`src/rtl/sequential_divider.sv`:
```
`timescale 1ns/1ps
// Iterative unsigned restoring divider: one quotient bit per clock, with
// valid/ready handshakes on both the operand and the result side.
module sequential_divider #(
    parameter int input_width  = 4,
    parameter int output_width = 8
) (
    input  logic                    clk,
    input  logic                    rst_n,
    input  logic                    in_valid,
    output logic                    in_ready,
    input  logic [output_width-1:0] dividend,
    input  logic [input_width-1:0]  divisor,
    output logic                    out_valid,
    input  logic                    out_ready,
    output logic [output_width-1:0] quotient,
    output logic [input_width-1:0]  remainder,
    output logic                    div_by_zero
);

    // Extra MSB flags "all steps done" once the counter wraps below zero.
    localparam int count_w = $clog2(output_width) + 1;

    typedef enum logic [1:0] {IDLE, CALC, DONE} state_t;

    state_t                  state, state_next;
    logic [output_width-1:0] dividend_reg, quotient_reg;
    logic [input_width-1:0]  divisor_reg, partial_rem, rem_next;
    logic [count_w-1:0]      count;
    logic                    dbz_reg;
    logic [input_width:0]    trial;
    logic                    trial_ge;
    logic                    accept;
    logic                    steps_done;

    assign accept     = (state == IDLE) && in_valid;
    assign steps_done = count[count_w-1];

    // Handshake outputs decode the state register only.
    assign in_ready    = (state == IDLE);
    assign out_valid   = (state == DONE);
    assign quotient    = quotient_reg;
    assign remainder   = partial_rem;
    assign div_by_zero = dbz_reg;

    // NOTE: sequential state uses non-blocking (<=) so every register samples pre-edge values.
    always_ff @(posedge clk or negedge rst_n) begin
        if (!rst_n) state <= IDLE;
        else        state <= state_next;
    end

    // NOTE: default assignment first keeps this block free of inferred latches.
    always_comb begin
        state_next = state;
        case (state)
            IDLE: if (in_valid) state_next = (divisor == '0) ? DONE : CALC;
            CALC: if (steps_done) state_next = DONE;
            DONE: if (out_ready) state_next = IDLE;
            default: state_next = IDLE;
        endcase
    end

    // Trial is one bit wider than the divisor so the compare cannot overflow.
    always_comb begin
        trial    = {partial_rem, dividend_reg[output_width-1]};
        trial_ge = (trial >= {1'b0, divisor_reg});
        rem_next = trial_ge ? input_width'(trial - {1'b0, divisor_reg})
                            : trial[input_width-1:0];
    end

    // NOTE: every datapath register is reset so no residue of an aborted divide survives.
    always_ff @(posedge clk or negedge rst_n) begin
        if (!rst_n) begin
            dividend_reg <= '0;
            divisor_reg  <= '0;
            partial_rem  <= '0;
            quotient_reg <= '0;
            count        <= '0;
            dbz_reg      <= 1'b0;
        end else if (accept) begin
            dividend_reg <= dividend;
            divisor_reg  <= divisor;
            if (divisor == '0) begin
                quotient_reg <= '1;
                partial_rem  <= dividend[input_width-1:0];
                dbz_reg      <= 1'b1;
            end else begin
                quotient_reg <= '0;
                partial_rem  <= '0;
                count        <= count_w'(output_width - 1);
                dbz_reg      <= 1'b0;
            end
        end else if (state == CALC && !steps_done) begin
            dividend_reg <= dividend_reg << 1;
            partial_rem  <= rem_next;
            quotient_reg <= {quotient_reg[output_width-2:0], trial_ge};
            count        <= count - 1'b1;
        end
    end

endmodule

```
`config.mk`:
```
export PLATFORM = asap7
export DESIGN_NAME = sequential_divider
export DESIGN_NICKNAME = d
export VERILOG_FILES = /design/src/rtl/sequential_divider.sv
export SDC_FILE = /design/constraint.sdc
export NUM_CORES = 1
export LEC_CHECK = 0
export ABC_AREA = 1
export BUFFER_PORTS_ARGS = -buffer_cell BUFx2_ASAP7_75t_R
export CORE_MARGIN = 1
export CORE_UTILIZATION = 51
export CORNER = TC
export CTS_CLUSTER_DIAMETER = 15
export CTS_CLUSTER_SIZE = 8
export DETAILED_ROUTE_END_ITERATION = 8
export PLACE_DENSITY = 0.76
export SYNTH_ARGS = -nofsm -noshare
export SYNTH_HDL_FRONTEND = slang
export SYNTH_SLANG_ARGS = --single-unit
```
`constraint.sdc`:
```
# times in ps, capacitances in fF
create_clock -name clk -period 266 [get_ports clk]
set_input_delay 26.6 -clock clk [delete_from_list [all_inputs] [get_ports clk]]
set_output_delay 26.6 -clock clk [all_outputs]
set_load 1 [all_outputs]
```
`asap7_excerpts/config.mk`:
```
# Excerpt of asap7/config.mk
# The design's config.mk overrides what is set with ?=.
export DONT_USE_CELLS          = *x1p*_ASAP7* *xp*_ASAP7*
export DONT_USE_CELLS          += SDF* ICG*
export MIN_ROUTING_LAYER       ?= M2
export MIN_CLK_ROUTING_LAYER   ?= M4
export MAX_ROUTING_LAYER       ?= M7
```
`asap7_excerpts/tech.lef`:
```
# Excerpt of asap7/lef/asap7_tech_1x_201209.lef
LAYER M1
  TYPE ROUTING ;
  DIRECTION VERTICAL ;
  PITCH 0.036 ;
  WIDTH 0.018 ;
END M1
LAYER M2
  TYPE ROUTING ;
  DIRECTION HORIZONTAL ;
  WIDTH 0.018 ;
  PITCH 0.045 0.036 ;
END M2
LAYER M3
  TYPE ROUTING ;
  DIRECTION VERTICAL ;
  PITCH 0.036 ;
  WIDTH 0.018 ;
END M3
LAYER M4
  TYPE ROUTING ;
  DIRECTION HORIZONTAL ;
  PITCH 0.048 ;
  WIDTH 0.024 ;
END M4
LAYER M5
  TYPE ROUTING ;
  DIRECTION VERTICAL ;
  PITCH 0.048 ;
  WIDTH 0.024 ;
END M5
LAYER M6
  TYPE ROUTING ;
  DIRECTION HORIZONTAL ;
  PITCH 0.064 ;
  WIDTH 0.032 ;
END M6
LAYER M7
  TYPE ROUTING ;
  DIRECTION VERTICAL ;
  PITCH 0.064 ;
  WIDTH 0.032 ;
  TYPE ROUTING ;
  DIRECTION VERTICAL ;
END M7
# Excerpt of asap7/lef/asap7sc7p5t_28_R_1x_220121a.lef
SITE asap7sc7p5t
  CLASS CORE ;
  SIZE 0.054 BY 0.270 ;
END asap7sc7p5t
```
`asap7_excerpts/setRC.tcl`:
```
# Excerpt of asap7/setRC.tcl
# Resistance in kohm and capacitance in fF, per um of wire. Final timing uses extracted values instead.
set_layer_rc -layer M2 -resistance 4.62311E-02 -capacitance 1.84542E-01
set_layer_rc -layer M3 -resistance 3.63251E-02 -capacitance 1.53955E-01
set_layer_rc -layer M4 -resistance 2.03083E-02 -capacitance 1.89434E-01
set_layer_rc -layer M5 -resistance 1.93005E-02 -capacitance 1.71593E-01
set_layer_rc -layer M6 -resistance 1.18619E-02 -capacitance 1.76146E-01
set_layer_rc -layer M7 -resistance 1.25311E-02 -capacitance 1.47030E-01
set_wire_rc -signal -resistance 3.23151E-02 -capacitance 1.73323E-01
set_wire_rc -clock -resistance 5.13971E-02 -capacitance 1.44549E-01
```
`asap7_excerpts/cells.lib`:
```
/* Parts of the Liberty data used for synthesis and timing (excerpt, values as in the source). It
   holds, for a selection of cell families, the type with the most total area after synthesis of the
   first run. It also covers part of the worst setup path after synthesis of the first run. Some of
   that path's arcs have their delay table, with only the index points near the path's slews and
   loads. The other tables are samples, cut to their first index points. Units and nominal
   conditions, the same in each file, are given once. Everything else is left out. */
/* asap7/lib/NLDM/asap7sc7p5t_AO_RVT_TT_nldm_211120.lib.gz */
library (asap7sc7p5t_AO_RVT_TT_nldm_211120) {
  delay_model : table_lookup;
  capacitive_load_unit (1,ff);
  leakage_power_unit : "1pW";
  time_unit : "1ps";
  voltage_unit : "1V";
  nom_temperature : 25;
  nom_voltage : 0.7;
  operating_conditions (PVT_0P7V_25C) {
    process : 1;
    temperature : 25;
    voltage : 0.7;
  }
  lu_table_template (delay_template_7x7_x1) {
    variable_1 : input_net_transition;
    variable_2 : total_output_net_capacitance;
  }
  power_lut_template (power_template_7x7_x1) {
    variable_1 : input_transition_time;
    variable_2 : total_output_net_capacitance;
  }
  cell (AO21x1_ASAP7_75t_R) {
    area : 0.08748;
    pin (Y) {
      direction : output;
      function : "(A1 * A2) + (B)";
      max_capacitance : 46.08;
      timing () {
        related_pin : "A1";
        timing_sense : positive_unate;
        timing_type : combinational;
        cell_fall (delay_template_7x7_x1) {
          index_1 ("20, 40");
          index_2 ("0.72, 1.44");
          values ( \
            "24.4273, 27.4572", \
            "29.9196, 33.0527" \
          );
        }
      }
    }
    pin (A1) {
      direction : input;
      capacitance : 0.556025;
      rise_capacitance : 0.556025;
      fall_capacitance : 0.547479;
    }
    pin (A2) {
      direction : input;
      capacitance : 0.57002;
      rise_capacitance : 0.57002;
      fall_capacitance : 0.56961;
    }
    pin (B) {
      direction : input;
      capacitance : 0.570737;
      rise_capacitance : 0.56451;
      fall_capacitance : 0.570737;
    }
  }
  cell (AOI21x1_ASAP7_75t_R) {
    area : 0.11664;
    leakage_power () {
      value : 126.959;
    }
    pin (Y) {
      direction : output;
      function : "(!A1 * !B) + (!A2 * !B)";
      max_capacitance : 23.04;
      internal_power () {
        related_pin : "B";
        when : "(!A1 * !A2)";
        rise_power (power_template_7x7_x1) {
          index_1 ("5, 10, 20");
          index_2 ("0.36, 0.72, 1.44");
          values ( \
            "0.253657, 0.257604, 0.26242", \
            "0.247912, 0.252821, 0.257262", \
            "0.24765, 0.247589, 0.24913" \
          );
        }
      }
    }
    pin (A1) {
      direction : input;
      capacitance : 1.11252;
      rise_capacitance : 1.09883;
      fall_capacitance : 1.11252;
    }
    pin (A2) {
      direction : input;
      capacitance : 0.963289;
      rise_capacitance : 0.963289;
      fall_capacitance : 0.962465;
    }
    pin (B) {
      direction : input;
      capacitance : 1.13437;
      rise_capacitance : 1.13437;
      fall_capacitance : 1.1324;
    }
  }
}
/* asap7/lib/NLDM/asap7sc7p5t_INVBUF_RVT_TT_nldm_220122.lib.gz */
library (asap7sc7p5t_INVBUF_RVT_TT_nldm_211120) {
  lu_table_template (delay_template_7x7_x1) {
    variable_1 : input_net_transition;
    variable_2 : total_output_net_capacitance;
  }
  cell (INVx1_ASAP7_75t_R) {
    area : 0.04374;
    leakage_power () {
      value : 51.1588;
    }
    pin (Y) {
      direction : output;
      function : "!A";
      max_capacitance : 46.08;
    }
    pin (A) {
      direction : input;
      capacitance : 0.619928;
      rise_capacitance : 0.619928;
      fall_capacitance : 0.619647;
    }
  }
  cell (INVx2_ASAP7_75t_R) {
    area : 0.05832;
    pin (Y) {
      direction : output;
      function : "!A";
      max_capacitance : 92.16;
      timing () {
        related_pin : "A";
        timing_sense : negative_unate;
        timing_type : combinational;
        cell_rise (delay_template_7x7_x1) {
          index_1 ("5, 10, 20");
          index_2 ("5.76, 11.52, 23.04");
          values ( \
            "15.2047, 26.5584, 49.3146", \
            "16.9408, 28.3718, 51.0889", \
            "20.7805, 32.1129, 54.7735" \
          );
        }
      }
    }
    pin (A) {
      direction : input;
      capacitance : 1.19281;
      rise_capacitance : 1.19281;
      fall_capacitance : 1.19161;
    }
  }
}
/* asap7/lib/NLDM/asap7sc7p5t_SEQ_RVT_TT_nldm_220123.lib */
library (asap7sc7p5t_SEQ_RVT_TT_nldm_220123) {
  lu_table_template (delay_template_7x7) {
    variable_1 : input_net_transition;
    variable_2 : total_output_net_capacitance;
  }
  power_lut_template (passive_power_template_7x1) {
    variable_1 : input_transition_time;
  }
  cell (DFFASRHQNx1_ASAP7_75t_R) {
    area : 0.37908;
    leakage_power () {
      value : 288.555;
    }
    pin (QN) {
      direction : output;
      function : "IQN";
      max_capacitance : 46.08;
      timing () {
        related_pin : "CLK";
        timing_sense : non_unate;
        timing_type : rising_edge;
        cell_fall (delay_template_7x7) {
          index_1 ("5, 10");
          index_2 ("1.44, 2.88, 5.76, 11.52");
          values ( \
            "58.133, 67.2161, 80.6453, 102.26", \
            "59.8579, 68.9454, 82.3745, 103.994" \
          );
        }
      }
    }
    pin (CLK) {
      direction : input;
      capacitance : 0.462899;
      rise_capacitance : 0.462899;
      fall_capacitance : 0.461096;
      internal_power () {
        when : "(!D * !RESETN * !SETN * !QN)";
        rise_power (passive_power_template_7x1) {
          index_1 ("5, 10");
          values ( \
            "0.267014, 0.264108" \
          );
        }
      }
    }
    pin (D) {
      direction : input;
      capacitance : 0.561679;
      rise_capacitance : 0.561679;
      fall_capacitance : 0.558755;
    }
    pin (RESETN) {
      direction : input;
      capacitance : 0.73979;
      rise_capacitance : 0.73979;
      fall_capacitance : 0.737324;
    }
    pin (SETN) {
      direction : input;
      capacitance : 1.07945;
      rise_capacitance : 1.07724;
      fall_capacitance : 1.07945;
    }
    ff (IQN,IQNN) {
      clear : "!SETN";
      clocked_on : "CLK";
      next_state : "!D";
      preset : "!RESETN";
    }
  }
}
/* asap7/lib/NLDM/asap7sc7p5t_SIMPLE_RVT_TT_nldm_211120.lib.gz */
library (asap7sc7p5t_SIMPLE_RVT_TT_nldm_211120) {
  lu_table_template (delay_template_7x7_x1) {
    variable_1 : input_net_transition;
    variable_2 : total_output_net_capacitance;
  }
  cell (AND3x4_ASAP7_75t_R) {
    area : 0.20412;
    pin (Y) {
      direction : output;
      function : "(A * B * C)";
      max_capacitance : 184.32;
      timing () {
        related_pin : "B";
        timing_sense : positive_unate;
        timing_type : combinational;
        cell_fall (delay_template_7x7_x1) {
          index_1 ("40, 80");
          index_2 ("2.88, 5.76, 11.52");
          values ( \
            "38.1604, 41.6169, 47.2942", \
            "50.0056, 53.6619, 59.6326" \
          );
        }
      }
    }
    pin (A) {
      direction : input;
      capacitance : 0.994911;
      rise_capacitance : 0.993495;
      fall_capacitance : 0.994911;
    }
    pin (B) {
      direction : input;
      capacitance : 0.952843;
      rise_capacitance : 0.952843;
      fall_capacitance : 0.916372;
    }
    pin (C) {
      direction : input;
      capacitance : 0.984791;
      rise_capacitance : 0.984791;
      fall_capacitance : 0.947261;
    }
  }
  cell (NAND2x1_ASAP7_75t_R) {
    area : 0.08748;
    leakage_power () {
      value : 91.2355;
    }
    pin (Y) {
      direction : output;
      function : "(!A) + (!B)";
      max_capacitance : 46.08;
    }
    pin (A) {
      direction : input;
      capacitance : 0.990183;
      rise_capacitance : 0.990183;
      fall_capacitance : 0.953971;
    }
    pin (B) {
      direction : input;
      capacitance : 0.990331;
      rise_capacitance : 0.988843;
      fall_capacitance : 0.990331;
    }
  }
  cell (NAND2x2_ASAP7_75t_R) {
    area : 0.1458;
    pin (Y) {
      direction : output;
      function : "(!A) + (!B)";
      max_capacitance : 92.16;
      timing () {
        related_pin : "A";
        timing_sense : negative_unate;
        timing_type : combinational;
        cell_rise (delay_template_7x7_x1) {
          index_1 ("10, 20");
          index_2 ("5.76, 11.52");
          values ( \
            "20.89, 32.3737", \
            "24.5359, 36.0475" \
          );
        }
      }
    }
    pin (A) {
      direction : input;
      capacitance : 1.92205;
      rise_capacitance : 1.92205;
      fall_capacitance : 1.84754;
    }
    pin (B) {
      direction : input;
      capacitance : 2.03952;
      rise_capacitance : 2.03814;
      fall_capacitance : 2.03952;
    }
  }
  cell (NOR2x1_ASAP7_75t_R) {
    area : 0.08748;
    leakage_power () {
      value : 82.0628;
    }
    pin (Y) {
      direction : output;
      function : "(!A * !B)";
      max_capacitance : 46.08;
    }
    pin (A) {
      direction : input;
      capacitance : 1.00136;
      rise_capacitance : 0.963743;
      fall_capacitance : 1.00136;
    }
    pin (B) {
      direction : input;
      capacitance : 1.01718;
      rise_capacitance : 1.01718;
      fall_capacitance : 1.01471;
    }
  }
}
```
* Use of the excerpt's cells after synthesis of the first run *
cells by type
  library cell      count  area of all instances (um^2)
  DFFASRHQNx1       31     11.751
  AOI21x1           13     1.516
  NOR2x1            17     1.487
  INVx1             28     1.225
  AO21x1            13     1.137
  NAND2x1           8      0.700
  NAND2x2           2      0.292
  AND3x4            1      0.204
  INVx2             3      0.175
  other types (23)  52     6.940
  all cells         168    25.428

* Cell delays on the worst setup path before layout of the first run *
No wires, ideal clock.

start of the path
  path kind = flip-flop to flip-flop
  launch clock arrival = 0.0 ps

arcs
  library cell  arc        transitions   input slew (ps)  load (fF)  arc delay (ps)  output arrival (ps)
  DFFASRHQNx1   CLK to QN  rise to fall  0.0              3.58       68.7            68.7
  AND3x4        B to Y     fall to fall  42.6             3.53       39.7            108.5
  INVx2         A to Y     fall to rise  13.2             6.55       19.7            128.2
  NAND2x2       A to Y     rise to fall  30.8             3.05       15.0            143.2
  NAND2x2       A to Y     fall to rise  19.4             6.28       25.4            168.6
  NOR2x2        B to Y     rise to fall  35.4             4.33       21.8            190.4
  AO21x1        A1 to Y    fall to fall  23.4             1.29       27.8            218.2
  NAND3x1       A to Y     fall to rise  14.5             0.56       12.1            230.3

at the end point
  arrival time = 230.3 ps
  required time = 237.5 ps
  setup slack = 7.2 ps

==> flow_summary.ini, run 1 <==
[status]
status = complete, no violations

[final_layout]
n_fill_cell = 264
area_growth_pct = 25.0
nNetsFinal = 264
final_common_cell = BUFx2
layout_common_cells = BUFx2 (44), DFFASRHQNx1 (31), TIEHIx1 (31)
drive_above_1_share_pct = 31.6
num_antenna_cells = 0

[synth]
ys_types = 32
netlist_area_sq_um = 25.4
synthTopCellsByArea = DFFASRHQNx1 (46%), AOI21x1 (6.0%), NOR2x1 (5.8%), INVx1 (4.8%), AO21x1 (4.5%)
synth_cells = 168
yosys.area.top_type_share_pct = 46.2
synth-seq-area-share_pct = 46.2
syn_area_per_cell_sq_um = 0.151
yosys.area.top_type = DFFASRHQNx1
ys_warn_count = 1
yosys_register_bits = 31

[pwr]
switchingPower_mw = 0.385
p_seq_share_pct = 32.6
power_frac_comb_pct = 57.2
power_mw = 0.904
pwr-share-clk_pct = 10.2
p_leak_nw = 18.9
ir_drop_v = 0.00561
swShare_pct = 42.6
p_int_mw = 0.519
cellPowerDensity_nw_per_um2 = 28400

[die]
fp.dieW_microns = 9.06
die_h_microns = 9.06
die-area_sq_um = 82.1
coreArea_sq_um = 47.4
rows = 25
io_pins = 31
initial_core_util_pct = 53.7

[route]
ant_nets = 0
drt_iter0_drc = 13
routedWlPerCell_microns = 1.45
num_vias = 1742
post_drt_via_cell_ratio = 5.87
wl_microns = 431
dr.pass1.iters = 3
drc = 0

[clocking]
cts_tree = done
clock_sinks = 31
cts_made_buffers = 5
path_clk_slew_ps = 29
h-tree-depth = 2
clk_latency_ps = 51
cts.path.max_buffers = 2
clockRootBuffer = BUFx2

[global_routing]
overflow = 0
grt_max_degree = 32
grt_use_total_pct = 7.20
grt_pass1_vias = 1642
grt_pass1_wl_microns = 730

[worst_setup_path]
crit_required_ps = 303
cp_slowest_stage_delay_ps = 69
cp_max_fo = 16
crit_type = reg2reg
crit_path_start_kind = flip-flop
worstPathCellList = INVx1, OR3x1, NAND2x2, BUFx3, INVx4, NOR2x1, AO21x1
cp.arrival_ps = 292
setup.worst_path.end_class = flip-flop
slowest_stage = DFFASRHQNx1

[sta]
slew_violations = 0
worst_pin_slew_ps = 137
hold_viol_final = 0
finalCritPeriodShare_pct = 95.9
finalSetupTns_ps = 0
grt_setup_unrepaired = no
fmax_mhz = 3920
relSlewSlack_pct = 57.2
finClkSkew_ps = 4.52
timing.final.crit_period_ps = 255
final-setup-viol-count = 0

[worst_hold_path]
hp-class = in2async

[placement]
place.gp.congestion = 0.494
dp_hpwl_microns = 330
portBuffers = 30

[run]
timing.max_cap.violations = 0
-- worst paths after layout --
path | end | depth (start not counted) | from | slack, ps
max in group asynchronous | divisor_reg[1]$_DFFE_PN0P_ | 2 | rst_n | 223
hold / removal | count[1]$_DFFE_PN0P_ | 2 | rst_n | 9
setup / recovery | dividend_reg[3]$_DFFE_PN0P_ | 7 | state[1]$_DFFE_PN0P_ | 11
setup reg to reg | dividend_reg[3]$_DFFE_PN0P_ | 7 | state[1]$_DFFE_PN0P_ | 11
min in group clk | dividend_reg[4]$_DFFE_PN0P_ | 3 | dividend[4] | 10
hold reg to reg | dividend_reg[0]$_DFFE_PN0P_ | 1 | dividend_reg[0]$_DFFE_PN0P_ | 56
-- repair_timing --
action	CTS	global route
gates resized for setup	0	1
hold buffers	8	1
endpoints found under the setup margin	0	7
hold endpoints to repair	38	1
setup buffers	0	1
-- kinds of logic (layout without fill, tap and decap cells) --
group           count (synthesis)  in the layout  share of synthesized area [%]
compound gates                 51             51                           24.2
flops                          31             31                           46.2
fa+ha+maj                       1              1                          0.803
buf+inv                        37             86                           8.54
other cells                     1             31                          0.172
xor+xnor                        4              4                           2.52
simple gates                   43             43                           17.5
-- worst max-delay path, delay by kind of cell (launching register included) --
kind / cells / cell delay, ps
buffers and inverters: 3 / 79
DFF: 1 / 69
AOI/OAI and AO/OA: 1 / 16
and+or+nand+nor: 3 / 73
-- synthesized netlist by cell type --
| cell | instances |
|---|---|
| FAx1 | 1 |
| AO21x1 | 13 |
| AOI221x1 | 4 |
| BUFx2 | 1 |
| AND3x1 | 4 |
| BUFx12f | 1 |
| AOI22x1 | 4 |
| NOR2x1 | 17 |
| AOI21x1 | 13 |
| OA21x2 | 4 |
| INVx2 | 3 |
| NAND3x1 | 2 |
| OA211x2 | 1 |
| AND2x2 | 3 |
| NOR2x2 | 2 |
| TIEHIx1 | 1 |
| XNOR2x2 | 2 |
| OAI21x1 | 5 |
| DFFASRHQNx1 | 31 |
| INVx3 | 2 |
| AO32x1 | 1 |
| BUFx6f | 2 |
| XOR2x2 | 2 |
| NAND2x2 | 2 |
| NAND3x2 | 1 |
| OR2x2 | 2 |
| OAI22x1 | 1 |
| OR3x1 | 1 |
| INVx1 | 28 |
| AND3x4 | 1 |
| AO221x1 | 5 |
| NAND2x1 | 8 |
-- power by group through the flow --
stage	combinational [mW]	sequential [mW]	clock, mW
floorplan	0.437	0.295	0
global placement	0.507	0.299	0
detailed placement	0.509	0.301	0
CTS	0.515	0.296	0.0930
global route	0.546	0.299	0.0973
finish	0.517	0.295	0.0923
-- stage by stage --
stage	worst slack, ps	util (%)	instances	instance area [sq um]	hold slack [ps]
floorplan	7.18	-	198	26.7	5.44
global placement	11.0	63.9	280	30.3	53.0
detailed placement	5.67	63.9	280	30.3	54.0
CTS	2.37	66.7	295	31.6	0.327
global route	1.02	67.1	297	31.8	6.09
finish	10.8	67.1	297	31.8	8.62
-- layer usage --
| metal | vias up | wire [microns] | global-route usage (%) |
|---|---|---|---|
| M4 | 23 | 37 | 3.26 |
| M1 | 674 | - | - |
| M5 | 0 | 19 | 2.92 |
| M6 | 0 | 0 | 0 |
| M2 | 957 | 166 | 15.5 |
| M3 | 88 | 207 | 13.8 |
| M7 | - | 0 | 0 |
-- final cells by class --
| type | instances | area (sq um) | share of cell area [%] |
|---|---|---|---|
| clock buffers | 7 | 0.744 | 2.34 |
| inverters | 33 | 1.56 | 4.91 |
| multi-input cells | 99 | 11.5 | 36.1 |
| flip-flops and latches | 31 | 11.8 | 37.0 |
| well taps | 50 | 1.46 | 4.59 |
| tie cells | 31 | 1.36 | 4.27 |
| repair buffers | 46 | 3.46 | 10.9 |
Note: power is estimated with default switching activity, not from simulation.
==> run 2: changes to the inputs <==
--- a/config.mk
+++ b/config.mk
@@ -8,12 +8,12 @@
 export ABC_AREA = 1
 export BUFFER_PORTS_ARGS = -buffer_cell BUFx2_ASAP7_75t_R
 export CORE_MARGIN = 1
-export CORE_UTILIZATION = 51
+export CORE_UTILIZATION = 60
 export CORNER = TC
 export CTS_CLUSTER_DIAMETER = 15
 export CTS_CLUSTER_SIZE = 8
 export DETAILED_ROUTE_END_ITERATION = 8
-export PLACE_DENSITY = 0.76
+export PLACE_DENSITY = 0.84
 export SYNTH_ARGS = -nofsm -noshare
 export SYNTH_HDL_FRONTEND = slang
 export SYNTH_SLANG_ARGS = --single-unit
==> constraint.sdc (replaced) <==
# times in ps, capacitances in fF
create_clock -name clk -period 320 [get_ports clk]
set_input_delay 32 -clock clk [delete_from_list [all_inputs] [get_ports clk]]
set_output_delay 32 -clock clk [all_outputs]
set_load 1 [all_outputs]
==> flow_summary.ini, run 2 (synthesis results as in run 1) <==
[pwr]
p_leak_nw = 17.8
ir_drop_v = 0.00685
cellPowerDensity_nw_per_um2 = 24000

[final_layout]
layout_common_cells = BUFx2 (39), DFFASRHQNx1 (31), TIEHIx1 (31)
drive_above_1_share_pct = 28.7
area_growth_pct = 21.3
final_common_cell = BUFx2
stdcell_count = 283
nNetsFinal = 254
num_antenna_cells = 0
finish.instance_area_sq_um = 30.9
n_fill_cell = 217

[worst_setup_path]
cp_max_fo = 16
startpoint = state[0]$_DFFE_PN0P_
cp_slowest_stage_delay_ps = 80
cp.arrival_ps = 315
setup.worst_path.end_class = flip-flop
worstPathCellList = AND3x4, INVx2, NAND2x2, BUFx3, INVx3, AO221x1
crit_path_start_kind = flip-flop
cp_num_buf_inv = 3
crit_family = buffers and inverters
r2r_start = state[0]$_DFFE_PN0P_
crit_type = reg2reg
crit_required_ps = 352
slowest_stage = DFFASRHQNx1

[global_routing]
grt_pass1_vias = 1636
grt_use_total_pct = 8.64
grt_pass1_wl_microns = 760
grt_max_degree = 32
overflow = 0

[sta]
grt_setup_unrepaired = no
timing.hold.ws_ps = -0.245
fmax_mhz = 3530
final-setup-viol-count = 0
hold_viol_final = 2
finalCritPeriodShare_pct = 88.6
finalSetupTns_ps = 0
slew_violations = 0
finClkSkew_ps = 5.30
relSlewSlack_pct = 58.3
worst_pin_slew_ps = 133
timing.final.crit_period_ps = 284

[placement]
placed_area_sq_um = 29.8
place.gp.congestion = 0.484
dp_hpwl_microns = 355
dp_cells = 272
portBuffers = 30

[die]
rows = 23
io_pins = 31
die_h_microns = 8.51
initial_core_util_pct = 63.2
fp.dieW_microns = 8.51
die-area_sq_um = 72.4
coreArea_sq_um = 40.2

[route]
post_drt_via_cell_ratio = 6.10
routedWlPerCell_microns = 1.59
wl_m3_microns = 235
drt_iter0_drc = 43
wl_m2_microns = 150
drc = 0
num_vias = 1725
wl_microns = 450
ant_nets = 0
wl_m4_microns = 50
dr.pass1.iters = 3

[run]
timing.max_cap.violations = 0

[clocking]
clock_sinks = 31
path_clk_slew_ps = 30
cts.path.max_buffers = 2
cts_tree = done
clk_latency_ps = 51
clockRootBuffer = BUFx2
cts_resized = 0
h-tree-depth = 2
cts_made_buffers = 5

[status]
violations = negative hold slack
status = finished with violations

[worst_hold_path]
hp-class = in2async
## run 2: path summary, 6_finish.rpt
| path | endpoint | cells past startpoint | slack [ps] |
|---|---|---|---|
| worst max-delay path | dividend_reg[7]$_DFFE_PN0P_ | 6 | 36 |
| worst min-delay path | count[1]$_DFFE_PN0P_ | 1 | -0.2 |
| worst max register to register | dividend_reg[7]$_DFFE_PN0P_ | 6 | 36 |
| worst min register to register | dividend_reg[0]$_DFFE_PN0P_ | 1 | 54 |
| max in group asynchronous | quotient[0]$_DFFE_PN0P_ | 1 | 288 |
| min in group clk | state[1]$_DFFE_PN0P_ | 3 | 3 |
## run 2: repair_timing
action                    4_1_cts  5_1_grt
hold buffers                    0        4
hold endpoints to repair        0        4
setup buffers                   0        0
## run 2: layout make-up
type	count	area, sq um	share of cell area, %
clock buffer	7	0.744	2.41
inverter	33	1.55	5.01
multi-input combinational	99	11.5	37.1
sequential	31	11.8	38.1
tap	46	1.34	4.35
tie	31	1.36	4.40
timing repair buffer	36	2.65	8.60
## run 2: metal layers
layer / share of wire, % / up-vias / track usage (%)
M1: - / 654 / -
M2: 33 / 938 / 18.7
M3: 52 / 111 / 17.8
M4: 11 / 22 / 3.34
M5: 3.1 / 0 / 2.50
M6: 0 / 0 / 0
M7: 0 / - / 0
## run 2: stage by stage
step	util (%)	setup slack [ps]	hold slack (ps)	power (mW)
after floorplan	-	61.2	10.8	0.608
after global placement	74.1	44.8	54.4	0.656
after detailed placement	74.1	39.1	55.3	0.667
after CTS	75.9	37.3	0.417	0.741
after global routing	76.7	28.5	0.463	0.769
final	76.7	36.4	-0.245	0.739
## run 2: where the power goes
group          switching (mW)  leakage [nW]  total [mW]  internal [mW]
clock network          0.0368         0.887      0.0761         0.0393
registers              0.0501          5.42       0.249          0.199
logic                   0.232          11.5       0.414          0.182
total                   0.319          17.8       0.739          0.420
==> run 3: changes to the inputs <==
--- a/config.mk
+++ b/config.mk
@@ -8,12 +8,13 @@
 export ABC_AREA = 1
 export BUFFER_PORTS_ARGS = -buffer_cell BUFx2_ASAP7_75t_R
 export CORE_MARGIN = 1
-export CORE_UTILIZATION = 60
+export CORE_UTILIZATION = 50
 export CORNER = TC
+export CTS_BUF_LIST = BUFx4_ASAP7_75t_R BUFx8_ASAP7_75t_R
 export CTS_CLUSTER_DIAMETER = 15
 export CTS_CLUSTER_SIZE = 8
 export DETAILED_ROUTE_END_ITERATION = 8
-export PLACE_DENSITY = 0.84
+export PLACE_DENSITY = 0.72
 export SYNTH_ARGS = -nofsm -noshare
 export SYNTH_HDL_FRONTEND = slang
 export SYNTH_SLANG_ARGS = --single-unit
==> flow_summary.ini, run 3 (synthesis results as in run 1) <==
[die]
coreArea_sq_um = 49.7
rows = 26
die-area_sq_um = 83.4
initial_core_util_pct = 51.2
die_h_microns = 9.13
fp.dieW_microns = 9.13
io_pins = 31

[worst_setup_path]
crit_required_ps = 356
cp_max_fo = 16
slowest_stage = DFFASRHQNx1
cp_slowest_stage_delay_ps = 75
rr_worst_depth = 7
cp.arrival_ps = 324
worstPathCellList = AND3x4, INVx2, NAND2x2, BUFx3, INVx3, NOR2x1, AO21x1
crit_type = reg2reg
crit_path_start_kind = flip-flop
setup.worst_path.end_class = flip-flop

[sta]
timing.final.crit_period_ps = 288
finalCritPeriodShare_pct = 89.9
fmax_mhz = 3480
grt_setup_unrepaired = no
final-setup-viol-count = 0
hold_viol_final = 0
finalSetupTns_ps = 0
fin_ws_ps = 32.4
finClkSkew_ps = 2.83
relSlewSlack_pct = 57.6
worst_pin_slew_ps = 136
slew_violations = 0

[pwr]
cellPowerDensity_nw_per_um2 = 23700
p_leak_nw = 18.0
ir_drop_v = 0.00452

[final_layout]
drive_above_1_share_pct = 29.6
fin_util_pct = 62.8
num_antenna_cells = 0
final_common_cell = BUFx2
stdcell_count = 292
nNetsFinal = 256
area_growth_pct = 22.7
layout_common_cells = BUFx2 (36), DFFASRHQNx1 (31), TIEHIx1 (31)

[placement]
pre_cts_slack_ps = 34.0
dp_hpwl_microns = 341
dp_cells = 278
portBuffers = 30
place.gp.congestion = 0.528

[route]
ant_nets = 0
drc = 0
drt_iter0_drc = 3
wl_m2_microns = 165
dr.pass1.iters = 4
routedWlPerCell_microns = 1.53
wl_m4_microns = 40
wl_m3_microns = 216
wl_microns = 446
post_drt_via_cell_ratio = 5.95
num_vias = 1737

[worst_hold_path]
min_delay_path_depth = 2
hp-class = in2reg

[global_routing]
overflow = 0
grt_pass1_vias = 1591
grt_pass1_wl_microns = 738
grt_max_degree = 32
grt_use_total_pct = 6.93

[clocking]
h-tree-depth = 2
clk_latency_ps = 53
cts_resized = 0
ctsHoldBuffers = 2
cts_made_buffers = 5
cts_setup_buffers = 0
path_clk_slew_ps = 19
clock_sinks = 31
clockRootBuffer = BUFx4
cts_tree = done
cts.path.max_buffers = 2

[status]
status = complete, no violations

[run]
timing.max_cap.violations = 0
run 3: cell count changes in the layout (fill, tap and decap cells not counted):
cell	before	now
BUFx4	0	7
BUFx2	39	36
BUFx10	1	0
BUFx8	1	0
INVx2	3	4
run 3: worst max-delay path: cells and delay by family, from the launching register on:
family	cells	cell delay, ps
DFF	1	75
and+or+nand+nor	3	87
AOI/OAI and AO/OA	1	17
buffers and inverters	3	87
run 3: path summary, 6_finish.rpt:
kind	startpoint	endpoint	slack [ps]
max	state[0]$_DFFE_PN0P_	dividend_reg[3]$_DFFE_PN0P_	32
min	divisor[3]	divisor_reg[3]$_DFFE_PN0P_	2
max reg2reg	state[0]$_DFFE_PN0P_	dividend_reg[3]$_DFFE_PN0P_	32
min reg2reg	dividend_reg[0]$_DFFE_PN0P_	dividend_reg[0]$_DFFE_PN0P_	55
max in group asynchronous	rst_n	quotient[2]$_DFFE_PN0P_	277
min in group asynchronous	rst_n	remainder[1]$_DFFE_PN0P_	14
run 3: cell type report:
| class | count | area, sq um |
|---|---|---|
| Inverter | 33 | 1.55 |
| Sequential cell | 31 | 11.8 |
| Clock buffer | 7 | 0.714 |
| Fill cell | 271 | 18.5 |
| Multi-Input combinational cell | 99 | 11.5 |
| Clock inverter | 1 | 0.0583 |
| Tie cell | 31 | 1.36 |
| Tap cell | 52 | 1.52 |
| Timing Repair Buffer | 38 | 2.80 |
run 3: report_power, final:
group	internal (mW)	switching, mW
Combinational	0.182	0.232
Clock	0.0399	0.0375
Sequential	0.199	0.0484
run 3: routing by layer:
metal	vias to the layer above	track usage, %	part of all wire, %
M6	0	0	0
M7	-	0	0
M2	948	15.3	37
M4	22	2.63	9.0
M5	0	3.35	5.4
M3	107	12.8	48
M1	660	-	-
run 3: stage by stage:
stage               total power, mW  area [sq um]  hold WS [ps]
finish                        0.739          31.2          1.92
global route                  0.770          31.2         0.810
global placement              0.662          30.0          55.7
detailed placement            0.666          30.0          55.5
floorplan                     0.608          26.7          10.8
CTS                           0.742          30.9        0.0110
